[src/rtl/tone_pkg.sv]
// tone_pkg: shared tone timing defaults, demodulator state encoding and bin codes.
package tone_pkg;
   localparam int HP0_DEF = 37796;
   localparam int HP1_DEF = 42424;
   localparam int HP2_DEF = 47620;
   localparam int HP3_DEF = 50451;
   localparam int CNT_W = 17;
   typedef enum logic [1:0] {IDLE, ACQUIRE, LOCKED} state_t;
   typedef logic [2:0] bin_t;
   localparam bin_t BIN_NONE = 3'd4;
   function automatic logic [3:0] one_hot(input bin_t b);
      return (b == BIN_NONE) ? 4'd0 : 4'b0001 << b[1:0];
   endfunction
endpackage

[src/rtl/tone_period_meter.sv]
// tone_period_meter: synchronizes rx_in, flags every transition and measures the cycles between them.
module tone_period_meter
   import tone_pkg::*;
(
   input  logic             clk,
   input  logic             rst,
   input  logic             rx_in,
   output logic             edge_pulse,
   output logic [CNT_W-1:0] meas,
   output logic [CNT_W-1:0] count
);
   logic [2:0] sync;
   logic [CNT_W-1:0] inc;
   logic toggle;
   always_comb begin
      toggle = sync[1] ^ sync[2];
      inc = &count ? count : count + 1'b1;
   end
   // meas includes the detection cycle, so edges P cycles apart measure exactly P
   always_ff @(posedge clk) begin
      if (rst) begin
         sync <= '0;
         edge_pulse <= 1'b0;
         meas <= '0;
         count <= '0;
      end else begin
         sync <= {sync[1:0], rx_in};
         edge_pulse <= toggle;
         meas <= toggle ? inc : meas;
         count <= toggle ? '0 : inc;
      end
   end
endmodule

[src/rtl/tone_demodulator.sv]
// tone_demodulator: classifies measured half-periods into tones and locks onto a stable tone.
module tone_demodulator
   import tone_pkg::*;
#(
   parameter int HP0 = HP0_DEF,
   parameter int HP1 = HP1_DEF,
   parameter int HP2 = HP2_DEF,
   parameter int HP3 = HP3_DEF,
   parameter int TOL = 1024,
   parameter int LOCK_CNT = 4,
   parameter int MISS_MAX = 2,
   parameter int TIMEOUT = 60000
) (
   input  logic       clk,
   input  logic       rst,
   input  logic       rx_in,
   output logic [7:0] data_out,
   output logic       valid,
   output logic       locked
);
   localparam logic [7:0] LOCK_C = 8'(LOCK_CNT);
   localparam logic [7:0] MISS_C = 8'(MISS_MAX);
   localparam logic [CNT_W-1:0] TMO = CNT_W'(TIMEOUT);
   logic edge_pulse;
   logic [CNT_W-1:0] meas, count;
   state_t state, state_n;
   bin_t bin, cand, cand_n;
   logic [7:0] match_cnt, match_n, miss_cnt, miss_n;
   logic [3:0] data_q, data_n;
   logic valid_q, valid_n;
   tone_period_meter u_meter (
      .clk(clk),
      .rst(rst),
      .rx_in(rx_in),
      .edge_pulse(edge_pulse),
      .meas(meas),
      .count(count)
   );
   function automatic logic near(input logic [CNT_W-1:0] m, input int hp);
      int d;
      d = int'(m) - hp;
      return (d <= TOL) && (d >= -TOL);
   endfunction
   always_comb bin = near(meas, HP0) ? 3'd0 : near(meas, HP1) ? 3'd1 :
                     near(meas, HP2) ? 3'd2 : near(meas, HP3) ? 3'd3 : BIN_NONE;
   always_ff @(posedge clk) begin
      if (rst) begin
         state <= IDLE;
         cand <= BIN_NONE;
         match_cnt <= '0;
         miss_cnt <= '0;
         data_q <= '0;
         valid_q <= 1'b0;
      end else begin
         state <= state_n;
         cand <= cand_n;
         match_cnt <= match_n;
         miss_cnt <= miss_n;
         data_q <= data_n;
         valid_q <= valid_n;
      end
   end
   // an edge always wins over a coincident timeout
   always_comb begin
      state_n = state;
      cand_n = cand;
      match_n = match_cnt;
      miss_n = miss_cnt;
      data_n = data_q;
      valid_n = 1'b0;
      if (edge_pulse) begin
         if (state == IDLE) begin
            state_n = ACQUIRE;
            cand_n = BIN_NONE;
            match_n = '0;
            miss_n = '0;
         end else if (state == ACQUIRE) begin
            cand_n = bin;
            match_n = (bin == cand && bin != BIN_NONE) ? match_cnt + 1'b1 : {7'd0, bin != BIN_NONE};
            if (match_n == LOCK_C) begin
               state_n = LOCKED;
               miss_n = '0;
               data_n = one_hot(bin);
               valid_n = 1'b1;
            end
         end else begin
            miss_n = (bin == cand) ? '0 : miss_cnt + 1'b1;
            if (miss_n == MISS_C) begin
               state_n = ACQUIRE;
               cand_n = bin;
               match_n = {7'd0, bin != BIN_NONE};
               miss_n = '0;
               data_n = '0;
               valid_n = 1'b1;
            end
         end
      end else if (state != IDLE && count >= TMO) begin
         state_n = IDLE;
         data_n = '0;
         valid_n = |data_q;
      end
   end
   always_comb begin
      data_out = {4'd0, data_q};
      valid = valid_q;
      locked = state == LOCKED;
   end
endmodule

[config.mk]
export PLATFORM = ihp-sg13g2
export DESIGN_NAME = tone_demodulator
export DESIGN_NICKNAME = d
export VERILOG_FILES = /design/src/rtl/tone_pkg.sv /design/src/rtl/tone_period_meter.sv /design/src/rtl/tone_demodulator.sv
export SDC_FILE = /design/constraint.sdc
export NUM_CORES = 1
export LEC_CHECK = 0
export BUFFER_PORTS_ARGS = -buffer_cell sg13g2_buf_4
export CORE_ASPECT_RATIO = 1.1
export CORE_UTILIZATION = 30
export DETAILED_ROUTE_END_ITERATION = 7
export PLACE_DENSITY = 0.45
export SLEW_MARGIN = 20
export SYNTH_ARGS = -nofsm -noshare
export SYNTH_HDL_FRONTEND = slang
export SYNTH_SLANG_ARGS = --single-unit
[constraint.sdc]
create_clock -name clk -period 3.65 [get_ports clk]
set_input_delay 0.73 -clock clk [delete_from_list [all_inputs] [get_ports clk]]
set_output_delay 0.73 -clock clk [all_outputs]
set_load 0.02 [all_outputs]
# == Word-level counts from Yosys, hierarchy flattened ==
# Cells that the tools add are included.
# totals
wordCells,94
register_bits,64
out_inout_bits,10
inputBits,3
# op_classes
mux,36
shift,1
n_bitwise,1
n_addsub,7
eq_ne,13
n_lt_le_gt_ge,9
n_reduce_logical,17
# ops
cell,count
"greater-or-equal comparator 18 x 11 -> 1 bit, second input constant",4
"<= comparator 18 x 12 -> 1 bit, second input constant",4
2-to-1 mux 8 bit,9
"subtractor 17 x 16 -> 18 bit, second input constant",4
2-to-1 mux 4 bit,7
2-to-1 mux 3 bit,7
"adder 17 x 1 -> 17 bit, second input constant",1
"greater-or-equal comparator 17 x 16 -> 1 bit, second input constant",1
2-to-1 mux 17 bit,1
AND reduction 17 bit,1
"adder 8 x 1 -> 8 bit, second input constant",2
2-to-1 mux 2 bit,6
"inequality test 3 bit, second input constant",3
"== test 8 x 2 -> 1 bit, second input constant",1
"== test 8 x 3 -> 1 bit, second input constant",1
"inequality test 4 bit, second input constant",2
logical AND 1 bit,6
2-to-1 mux 1 bit,6
AND reduction 2 bit,2
AND reduction 4 bit,1
nonzero test 2 bit,2
OR reduction 4 bit,1
"left shift 1 x 2 -> 4 bit, first input constant",1
== test 3 bit,1
10 further kinds,10

# == Logic depth before layout (Yosys ltp) ==
# Gate-level depths: netlist of run 1.
# logic_depth
depth_word,15
depth_mapped,12
ltp_nobuf,9

# == Hierarchy ==
# Synthesis of run 1 repeated with hierarchy kept, for this count alone.
# unflattened
hier_cells,486
area_unflattened_um2,7070.7
# modules_own_cells
module,area_each_um2,seq_area_each_um2,cells_per_inst,instances
tone_demodulator,3930.0,1273.7,314,1
tone_period_meter,3140.7,1861.6,172,1

# == Worst setup path before layout of run 1 ==
# No wires, ideal clock.
# synth_timing
path_kind,register to register
start,register u_meter.meas[4]
end,register cand[1]
setup_slack_ns,1.798
n_path_buf,3
synth_period_minus_slack_ns,1.852
path_stages_with_launch,13
t_arrival_ns,1.730
required_ns,3.528
setup_ns,0.122
path_cell_list,dfrbpq_1 -> buf_8 -> nand3_1 -> a221oi_1 -> o21ai_1 -> a221oi_1 -> xnor2_1 -> nor3_2 -> o21ai_1 -> buf_4 -> and2_1 -> buf_8 -> mux2_1
# synth_via
elab_chain_len,12
word_cells_on_any_way,28
cone_classes,4 x add/sub; 8 x order compare; 2 x eq/ne; 8 x mux; 6 x reduce/logical
# synth_lines
element,line,rtl
from (decl),tone_period_meter.sv:9,"output logic [CNT_W-1:0] meas,"
from (signal assigned),tone_period_meter.sv:29,meas <= toggle ? inc : meas;
subtractor 17 x 16 -> 18 bit,tone_demodulator.sv:41,d = int'(m) - hp;
<= comparator 18 x 12 -> 1 bit or greater-or-equal comparator 18 x 11 -> 1 bit (tied branches),tone_demodulator.sv:42,return (d <= TOL) && (d >= -TOL);
logical AND 1 bit,tone_demodulator.sv:42,
2-to-1 mux 3 bit (2 in a row),tone_demodulator.sv:45,"near(meas, HP2) ? 3'd2 : near(meas, HP3) ? 3'd3 : BIN_NONE;"
2-to-1 mux 3 bit,tone_demodulator.sv:44,"always_comb bin = near(meas, HP0) ? 3'd0 : near(meas, HP1) ? 3'd1 :"
2-to-1 mux 3 bit (*),tone_demodulator.sv:44,
== test 3 bit,tone_demodulator.sv:87,miss_n = (bin == cand) ? '0 : miss_cnt + 1'b1;
2-to-1 mux 8 bit,tone_demodulator.sv:87,
== test 8 x 2 -> 1 bit,tone_demodulator.sv:88,if (miss_n == MISS_C) begin
nonzero test 3 bit (no line),n/a,
AND reduction 2 bit (no line),n/a,
to (signal assigned),tone_demodulator.sv:56,cand <= cand_n;
to (decl),tone_demodulator.sv:27,"bin_t bin, cand, cand_n;"
# Mark *: on every way between the ends. The rest lies on a longest branch, timed or not. The select of a mux whose other input is x is not followed.
# A chain may end at the register's enable or synchronous reset.

# == Final worst setup path of run 1 ==
# layout_timing
start,register u_meter.meas[4]
end,register cand[0]
# The elaborated chain is that of the path after synthesis.

==> summary.md, run 1 <==
| Metric | Value |
|---|---|
| Status | `finished with violations` |
| Failing checks | `fanout limit` |
| Slew Viols, Final | `0` |
| Ports | `13` |
| Fin. Hold Viols | `0` |
| Endpoint type of the worst setup path | `flip-flop` |
| Max Used Layer | `Metal4` |
| Maximum vdd drop | `5460 uV` |
| Worst min path class | `flip-flop to flip-flop` |
| F_max | `447 MHz` |
| GR Overflow Total | `0` |
| Gr usage total | `0.0474` |
| Min-Delay Startpoint | `u_meter.sync[0]` |
| Register bit total from synthesis | `64` |
| Seq/Total Area, Yosys | `0.472` |
| H-tree lvl count | `4` |
| Minimum clock period | `roughly 2.2 ns` |
| CTS Sinks | `64` |
| # hold bufs at CTS | `0` |
| Worst-path clk slew | `roughly 0.030 ns` |
| Antenna violations before repair | `0` |
| Worst skew pair latency | `0.29 ns` |
| CP max-delay cell | `xnor2_1` |
| HPWL Detailed | `8.44 mm` |
| Syn-to-layout area delta | `18.6%` |
| DR WL Metal3 | `4.54 mm` |
| Post-synth cell types | `34` |
| WP data arrival | `2.41 ns` |
| Final worst slack | `1.41 ns` |
| Avg WL per Cell | `21.1 um` |
| Row count | `40` |
| Critical Path Start | `u_meter.meas[4]` |
| CTS root buf | `buf_8` |
| Core region area | `21400 um^2` |
| Total Routed Length | `11.0 mm` |
| Max Root-Sink Buffers | `2` |
| Well tap count | `0` |
| Final nets | `529` |
| Worst path max stage delay | `0.30 ns` |
| Die Span X | `177 um` |
| Max Cap Violations | `0` |
| Drt first pass iters | `4` |
| LEAKAGE | `882 nW` |
| CP cell instances | `nand3_1 -> a221oi_1 -> o21ai_1 -> a221oi_1 -> xnor2_1 -> nor3_2 -> o21ai_1 -> buf_1 -> and2_1 -> mux2_1` |
| TNS Setup | `0 ns` |
| Worst-Margin Slew | `0.558 ns` |
| Skew final | `0.00767 ns` |
| # Post-CTS Setup Buffers | `0` |
| Max-fanout violation count | `1` |
| Ys flop type | `dfrbpq_1` |
| DIE HEIGHT | `191 um` |
| Synth cell count leaders | `64 x dfrbpq_1, 50 x nor2_1, 40 x nand2_1` |
| Cell Count, Final, Fillers Out | `approximately 520` |
| Metal4 WL post-DR | `82 um` |
| Flop-to-flop setup slack | `1.41 ns` |
| IO Port Bufs | `8` |
| PostCTS Resize Cnt | `0` |
| Number of global-route vias before repair | `3026` |
| Dpl cells | `507` |
| Vias per cell | `between 5 and 6` |
| Filler cells | `about 1400` |
| Pin count of the biggest net entering global routing | `17` |
| First-pass GRT wire length | `between 15 and 20 mm` |
| CP Data Required Time | `3.83 ns` |
| Metal2 wire length | `about 6.4 mm` |
| Remaining DRCs | `0` |
| Ys Warns | `1` |
| Area leader, netlist | `dfrbpq_1` |
| Slew headroom | `0.778` |
| Diodes inserted | `0` |
| Critical path launch point type | `flip-flop` |
| Crit-path max FO | `8` |
| Setup violators final | `0` |
| Initial core utilization | `0.310` |
| Final worst path period share | `0.613` |
| P per Cell Area | `241 nW/um^2` |
| Gate Count Post-Synth | `441` |
| RD Place Congestion | `around 0.45` |
| Die Area | `33800 um^2` |
| Origin of the critical flop-to-flop path | `u_meter.meas[4]` |
| Share of the synthesized area in the top cell type | `0.472` |
| Fraction of layout cells with a size suffix above 1 | `0.0611` |
| Largest cells by area after synthesis | `dfrbpq_1 47%, nor2_1 5.5%, a21oi_1 4.5%` |
| Syn avg cell area | `15.1 um^2` |
| Dpl ws | `1.44 ns` |
| First DRT Iteration DRCs | `between 80 and 90` |
| CTS buffer count | `17` |
| Final antenna-violating net count | `0` |
| Most common cell in the synthesized netlist | `dfrbpq_1` |
| CP Class | `flip-flop to flip-flop` |
| TritonCTS clock tree | `built` |
| RSZ-0062 raised after global routing | `no` |
| Mapped cell area | `6640 um^2` |
| Vias | `around 3000` |
## cell families after synthesis
group	after synthesis	synth area share
XOR/XNOR	12	0.0262
buffers and inverters	55	0.0601
AND/OR/NAND/NOR	221	0.301
multiplexers	6	0.0164
flip-flops	64	0.472
other	2	0.00218
AO/OA/AOI/OAI	81	0.122
## placed cells by master (no fill, tap or decap), drive strengths merged, types with 7 or more instances in the layout
cell type	Yosys	final
dfrbpq	64	64
tiehi	1	64
nor2	50	50
buf	28	45
nand2	40	40
a21oi	34	34
o21ai	31	31
inv	27	27
nor3	23	23
nand3	21	21
nor2b	15	15
and2	13	13
nand4	12	12
nand2b	12	12
nor4	12	12
a221oi	8	8
xnor2	8	8
and4	7	7
or2	7	7
## report_power, final
| part | switching, mW | total [mW] | internal, mW |
|---|---|---|---|
| Clock | 0.247 | 0.903 | 0.654 |
| Combinational | 0.0285 | 0.0379 | 0.00940 |
| Sequential | 0.00410 | 0.961 | 0.956 |
## critical path: cells and delay by family (launching register included)
| kind | cells | cell delay, ns |
|---|---|---|
| compound gates | 4 | 0.74 |
| simple gates | 3 | 0.49 |
| xor+xnor | 1 | 0.30 |
| flops | 1 | 0.23 |
| buf+inv | 1 | 0.18 |
| mux | 1 | 0.18 |
## through the flow
step	power, mW	instance area, um^2	utilization	hold slack [ns]
2_1_floorplan	0.997	7120	-	0.246
3_3_place_gp	1.01	7130	0.333	0.248
3_5_place_dp	1.01	7130	0.333	0.251
4_1_cts	1.92	7880	0.368	0.259
5_1_grt	1.96	7880	0.368	0.263
6_report	1.90	7880	0.368	0.256
## area by class of cell
cell class	instances	area [um^2]	area share
clock buffers	17	749	0.0951
flip-flops and latches	64	3140	0.398
inverters	27	147	0.0186
repair buffers	28	261	0.0331
multi-input cells	320	3100	0.393
tie cells	68	494	0.0626
## metal layers
metal / GRT usage / up-vias
Metal2: 0.124 / 1290
Metal5: 0 / -
Metal4: 0 / 0
Metal1: - / 1659
Metal3: 0.0712 / 25
## state kept, by name, indices dropped and copies added (netlist names)
name	count
u_meter.meas	17
match_cnt	8
u_meter.edge_pulse	1
u_meter.sync	3
valid	1
u_meter.count	17
miss_cnt	8
data_q	4
cand	3
state	2
## final timing paths
check / cells after the start / end
max: 10 / cand[0]
min: 1 / u_meter.sync[1]
max reg2reg: 10 / cand[0]
min reg2reg: 1 / u_meter.sync[1]
Note: power is estimated with default switching activity, not from simulation.
==> run 2: changes to the inputs <==
==> constraint.sdc (replaced) <==
create_clock -name clk -period 2.12 [get_ports clk]
set_input_delay 0.424 -clock clk [delete_from_list [all_inputs] [get_ports clk]]
set_output_delay 0.424 -clock clk [all_outputs]
set_load 0.02 [all_outputs]
==> run 2 against run 1 <==
  * Critical path depth is 1 higher
  * Register-to-register slack worse by 1.2 ns
  * Total power rose by 73%
  * Cell area up 2.2%
  * Global-route usage up 0.21 points
  * Critical path type unchanged
  * Highest routed layer unchanged
  * Setup slack got worse by 1.2 ns
  * Sequential power up 72%
  * The flow still finishes with violations (fanout limit)
==> summary.md, run 2 (synthesis gave the netlist of run 1 again) <==
| Metric | Value |
|---|---|
| IO Port Bufs | `8` |
| Design Area, Final | `8050 um^2` |
| Setup violators final | `0` |
| Crit-path max FO | `7` |
| Antenna violations before repair | `0` |
| Area post-placement | `7220 um^2` |
| Slew headroom | `0.886` |
| Max-fanout violation count | `1` |
| Fraction of layout cells with a size suffix above 1 | `0.0778` |
| Final worst slack | `0.169 ns` |
| WP data arrival | `between 2 and 2.5 ns` |
| Syn-to-layout area delta | `21.2%` |
| Max Cap Violations | `0` |
| F_max | `513 MHz` |
| TNS Setup | `0 ns` |
| Largest regs | `u_meter.count (17), u_meter.meas (17)` |
| Worst path max stage delay | `0.25 ns` |
| Filler cells | `1392` |
| Area of the multi-input gates | `3110 um^2` |
| CP max-delay cell | `a221oi_1` |
| CTS buffer count | `17` |
| Core region area | `roughly 21000 um^2` |
| Skew final | `0.00734 ns` |
| Diodes inserted | `0` |
| RD Place Congestion | `0.449` |
| Worst min path class | `flip-flop to flip-flop` |
| Status | `finished with violations` |
| Ports | `13` |
| CP Class | `flip-flop to flip-flop` |
| LEAKAGE | `867 nW` |
| First DRT Iteration DRCs | `124` |
| Final Util | `0.376` |
| Total Routed Length | `11.4 mm` |
| Maximum vdd drop | `roughly 26000 uV` |
| Max Root-Sink Buffers | `2` |
| HPWL Detailed | `around 8.7 mm` |
| Pin count of the biggest net entering global routing | `17` |
| Final worst path period share | `0.920` |
| Critical path launch point type | `flip-flop` |
| CTS root buf | `buf_8` |
| CP cell instances | `nand3_1 -> a221oi_1 -> o21ai_1 -> a221oi_1 -> xnor2_1 -> buf_2 -> nor3_2 -> nor2_1 -> o21ai_1 -> buf_2 -> mux2_1` |
| Final antenna-violating net count | `0` |
| Dpl ws | `0.0762 ns` |
| Final nets | `545` |
| Avg WL per Cell | `approximately 21 um` |
| Endpoint type of the worst setup path | `flip-flop` |
| Row count | `40` |
| Failing checks | `fanout limit` |
| First-pass GRT wire length | `roughly 19 mm` |
| CTS Sinks | `64` |
| Well tap count | `0` |
| TritonCTS clock tree | `built` |
| Minimum clock period | `1.95 ns` |
| Worst skew pair latency | `0.30 ns` |
| Dpl cells | `~520` |
| Number of global-route vias before repair | `3165` |
| Reg area | `3140 um^2` |
| Fin. Hold Viols | `0` |
| Slew Viols, Final | `0` |
| Pwr Total | `around 3.3 mW` |
| Worst-path clk slew | `about 0.030 ns` |
| Gr usage total | `0.0495` |
| Initial core utilization | `0.310` |
| Drt first pass iters | `4` |
| Remaining DRCs | `0` |
| # hold bufs at CTS | `0` |
| Cell Count, Final, Fillers Out | `540` |
| Die Area | `33800 um^2` |
| Vias | `3084` |
| H-tree lvl count | `4` |
| Vias per cell | `around 5.7` |
| GR Overflow Total | `0` |
| Worst-Margin Slew | `0.287 ns` |
| CP Data Required Time | `2.30 ns` |
| P per Cell Area | `408 nW/um^2` |
| Die Span X | `177 um` |
| Most frequent cells in the layout | `64 x dfrbpq_1, 64 x tiehi, 50 x nor2_1, 40 x nand2_1, 33 x a21oi_1` |
| Worst hold margin | `0.258 ns` |
| DIE HEIGHT | `191 um` |
[run 2: path summary, 6_finish.rpt]
path	start	end	slack [ns]	depth (start not counted)
worst min register to register	u_meter.sync[0]	u_meter.sync[1]	0.26	1
worst min-delay path	u_meter.sync[0]	u_meter.sync[1]	0.26	1
worst max-delay path	u_meter.meas[4]	data_q[3]	0.17	11
worst max register to register	u_meter.meas[4]	data_q[3]	0.17	11
[run 2: critical path: cells and delay by family, from the launching register on]
family / cells / cell delay, ns
mux: 1 / 0.17
simple gates: 3 / 0.36
flops: 1 / 0.24
xor+xnor: 1 / 0.12
compound gates: 4 / 0.70
buf+inv: 2 / 0.26
[run 2: layer usage]
metal,GRT usage,up-vias,wire length (um)
Metal1,-,1698,-
Metal2,0.132,1346,6530
Metal3,0.0724,40,4630
Metal4,0,0,204
Metal5,0,-,0
[run 2: repair_timing]
action,in CTS,in global routing
gates resized for setup,0,3
setup buffers,0,7
setup endpoints to repair,0,38
[run 2: area by class of cell]
cell class / instances / area share
tie: 68 / 0.0613
multi-input combinational: 320 / 0.386
timing repair buffer: 44 / 0.0525
clock buffer: 17 / 0.0930
sequential: 64 / 0.389
inverter: 27 / 0.0182
[run 2: power breakdown]
| part | internal, mW | switching [mW] |
|---|---|---|
| registers | 1.65 | 0.00720 |
| logic | 0.0169 | 0.0492 |
| clock network | 1.13 | 0.434 |
| total | 2.79 | 0.491 |
==> run 3: changes to the inputs <==
--- a/config.mk
+++ b/config.mk
@@ -7,9 +7,9 @@
 export LEC_CHECK = 0
 export BUFFER_PORTS_ARGS = -buffer_cell sg13g2_buf_4
 export CORE_ASPECT_RATIO = 1.1
-export CORE_UTILIZATION = 30
+export CORE_UTILIZATION = 45
 export DETAILED_ROUTE_END_ITERATION = 7
-export PLACE_DENSITY = 0.45
+export PLACE_DENSITY = 0.63
 export SLEW_MARGIN = 20
 export SYNTH_ARGS = -nofsm -noshare
 export SYNTH_HDL_FRONTEND = slang
==> constraint.sdc (replaced) <==
create_clock -name clk -period 2.5 [get_ports clk]
set_input_delay 0.5 -clock clk [delete_from_list [all_inputs] [get_ports clk]]
set_output_delay 0.5 -clock clk [all_outputs]
set_load 0.02 [all_outputs]
==> run 3 against run 2 <==
  * The flow still finishes with violations (fanout limit)
  * Fmax is 8.8% lower
  * Die area is 28% lower
  * Cell area shrank 6.5%
  * Non-clock buffer count is 15 lower
  * Clock skew is 0.0047 ns lower
  * Setup slack better by 0.19 ns
  * Count of clock-buffer cells in the layout is the same
  * Critical endpoint unchanged
==> summary.md, run 3 (synthesis gave the netlist of run 1 again) <==
| Metric | Value |
|---|---|
| Avg WL per Cell | `19.6 um` |
| Critical Path Start | `u_meter.meas[4]` |
| Setup violators final | `0` |
| Drt first pass iters | `4` |
| Flop-to-flop setup slack | `approximately 0.36 ns` |
| Dpl cells | `about 510` |
| Row count | `33` |
| Gr usage total | `0.0638` |
| Internal | `1.89 mW` |
| Fin. Hold Viols | `0` |
| Worst path max stage delay | `0.28 ns` |
| CP Class | `flip-flop to flip-flop` |
| CP max-delay cell | `nor3_2` |
| Die Area | `around 25000 um^2` |
| Final antenna-violating net count | `0` |
| Endpoint type of the worst setup path | `flip-flop` |
| FF-to-FF End | `data_q[3]` |
| Logic gate share of total power | `0.025` |
| F_max | `467 MHz` |
| Antenna violations before repair | `0` |
| Clock share of power | `0.343` |
| Syn-to-layout area delta | `13.4%` |
| Fraction of layout cells with a size suffix above 1 | `0.0610` |
| Worst min path class | `flip-flop to flip-flop` |
| Psw | `327 uW` |
| RD Place Congestion | `around 0.45` |
| Max-fanout violation count | `1` |
| Pwr Total | `2.22 mW` |
| Worst skew pair latency | `0.33 ns` |
| GR Overflow Total | `0` |
| # hold bufs at CTS | `0` |
| Final Util | `0.524` |
| Crit-path max FO | `8` |
| Slew Viols, Final | `0` |
| DIE HEIGHT | `between 150 and 200 um` |
| CTS buffer count | `17` |
| # Post-CTS Setup Buffers | `0` |
| Failing checks | `fanout limit` |
| Initial core utilization | `0.462` |
| Worst-path clk slew | `around 0.030 ns` |
| Pin count of the biggest net entering global routing | `17` |
| Number of global-route vias before repair | `3134` |
| Die Span X | `151 um` |
| CP Data Required Time | `2.72 ns` |
| H-tree lvl count | `4` |
| Vias per cell | `5.84` |
| Most frequent cells in the layout | `64 x dfrbpq_1, 64 x tiehi, 50 x nor2_1, 40 x nand2_1, 33 x a21oi_1` |
| Remaining DRCs | `0` |
| First DRT Iteration DRCs | `219` |
| CTS root buf | `buf_4` |
| Sequential Power Share | `0.632` |
| CTS Sinks | `64` |
| TNS Setup | `0 ns` |
| HPWL Detailed | `7.95 mm` |
| TritonCTS clock tree | `built` |
| Skew final | `0.00264 ns` |
| LEAKAGE | `approximately 460 nW` |
| Diodes inserted | `0` |
| Min-Delay Startpoint | `u_meter.sync[0]` |
| Minimum clock period | `2.14 ns` |
| Origin of the critical flop-to-flop path | `u_meter.meas[4]` |
| Vias | `~3100` |
| Slew headroom | `0.836` |
| Worst reg2reg path depth | `9` |
| Largest regs | `u_meter.count (17), u_meter.meas (17)` |
| Final nets | `530` |
| Crit path to | `data_q[3]` |
| IO Port Bufs | `8` |
| CP cell instances | `nand3_1 -> a221oi_1 -> o21ai_1 -> a221oi_1 -> xnor2_1 -> nor3_2 -> nor2_1 -> o21ai_1 -> mux2_1` |
| Final worst path period share | `0.856` |
| Ports | `13` |
| Core region area | `14400 um^2` |
| P per Cell Area | `294 nW/um^2` |
| Critical path launch point type | `flip-flop` |
| Switching Share | `0.148` |
| Worst-Margin Slew | `0.412 ns` |
| Status | `finished with violations` |
| Max Root-Sink Buffers | `2` |
| WP data arrival | `2.36 ns` |
| Maximum vdd drop | `5540 uV` |
| First-pass GRT wire length | `18.0 mm` |
| RSZ-0062 raised after global routing | `no` |
| PostCTS Resize Cnt | `0` |
| Max Cap Violations | `0` |
| Total Routed Length | `about 10 mm` |
| Cell Count, Final, Fillers Out | `525` |
| Well tap count | `0` |
==> run 3: changes by cell type in the layout (fill, tap and decap cells not counted), sizes merged <==
cell  change
buf      -15
==> run 3: power groups by stage <==
stage | combinational (mW) | sequential, mW | clock (mW)
2_1_floorplan | 0.0437 | 1.41 | 0
3_3_place_gp | 0.0534 | 1.41 | 0
3_5_place_dp | 0.0536 | 1.41 | 0
4_1_cts | 0.0537 | 1.40 | 0.785
5_1_grt | 0.0638 | 1.40 | 0.828
6_report | 0.0553 | 1.40 | 0.761
==> run 3: worst min-delay path by stage <==
stage | end | slack, ns | cells after the start
2_1_floorplan | u_meter.sync[1] | 0.25 | 1
3_3_place_gp | u_meter.sync[1] | 0.25 | 1
3_5_place_dp | u_meter.sync[1] | 0.25 | 1
4_1_cts | u_meter.sync[1] | 0.26 | 1
5_1_grt | u_meter.sync[1] | 0.26 | 1
6_report | u_meter.sync[1] | 0.26 | 1
==> run 3: critical path, delay by kind of cell (launching register included) <==
family	cells	cell delay, ns
simple gates	3	0.52
flops	1	0.24
compound gates	4	0.79
mux	1	0.22
xor+xnor	1	0.24
==> run 3: layer usage <==
layer	global-route usage	routed length (um)	share of wire	vias to the layer above
Metal3	0.0931	4050	0.39	60
Metal1	-	-	-	1662
Metal5	0	32	0.0031	-
Metal4	0.00183	294	0.029	2
Metal2	0.168	5930	0.57	1340
==> run 3: layout make-up <==
type	count	area, um^2
tie cells	68	494
multi-input cells	320	3100
inverters	27	147
clock buffers	17	392
repair buffers	29	269
fillers	827	6840
flip-flops and latches	64	3140
==> run 3: per-stage QoR <==
| step | cell area, um^2 | worst slack, ns | hold WS, ns |
|---|---|---|---|
| CTS | 7530 | 0.377 | 0.259 |
| floorplan | 7120 | 0.648 | 0.246 |
| detailed placement | 7140 | 0.387 | 0.250 |
| global placement | 7140 | 0.436 | 0.250 |
| finish | 7530 | 0.360 | 0.257 |
| global route | 7530 | 0.101 | 0.263 |
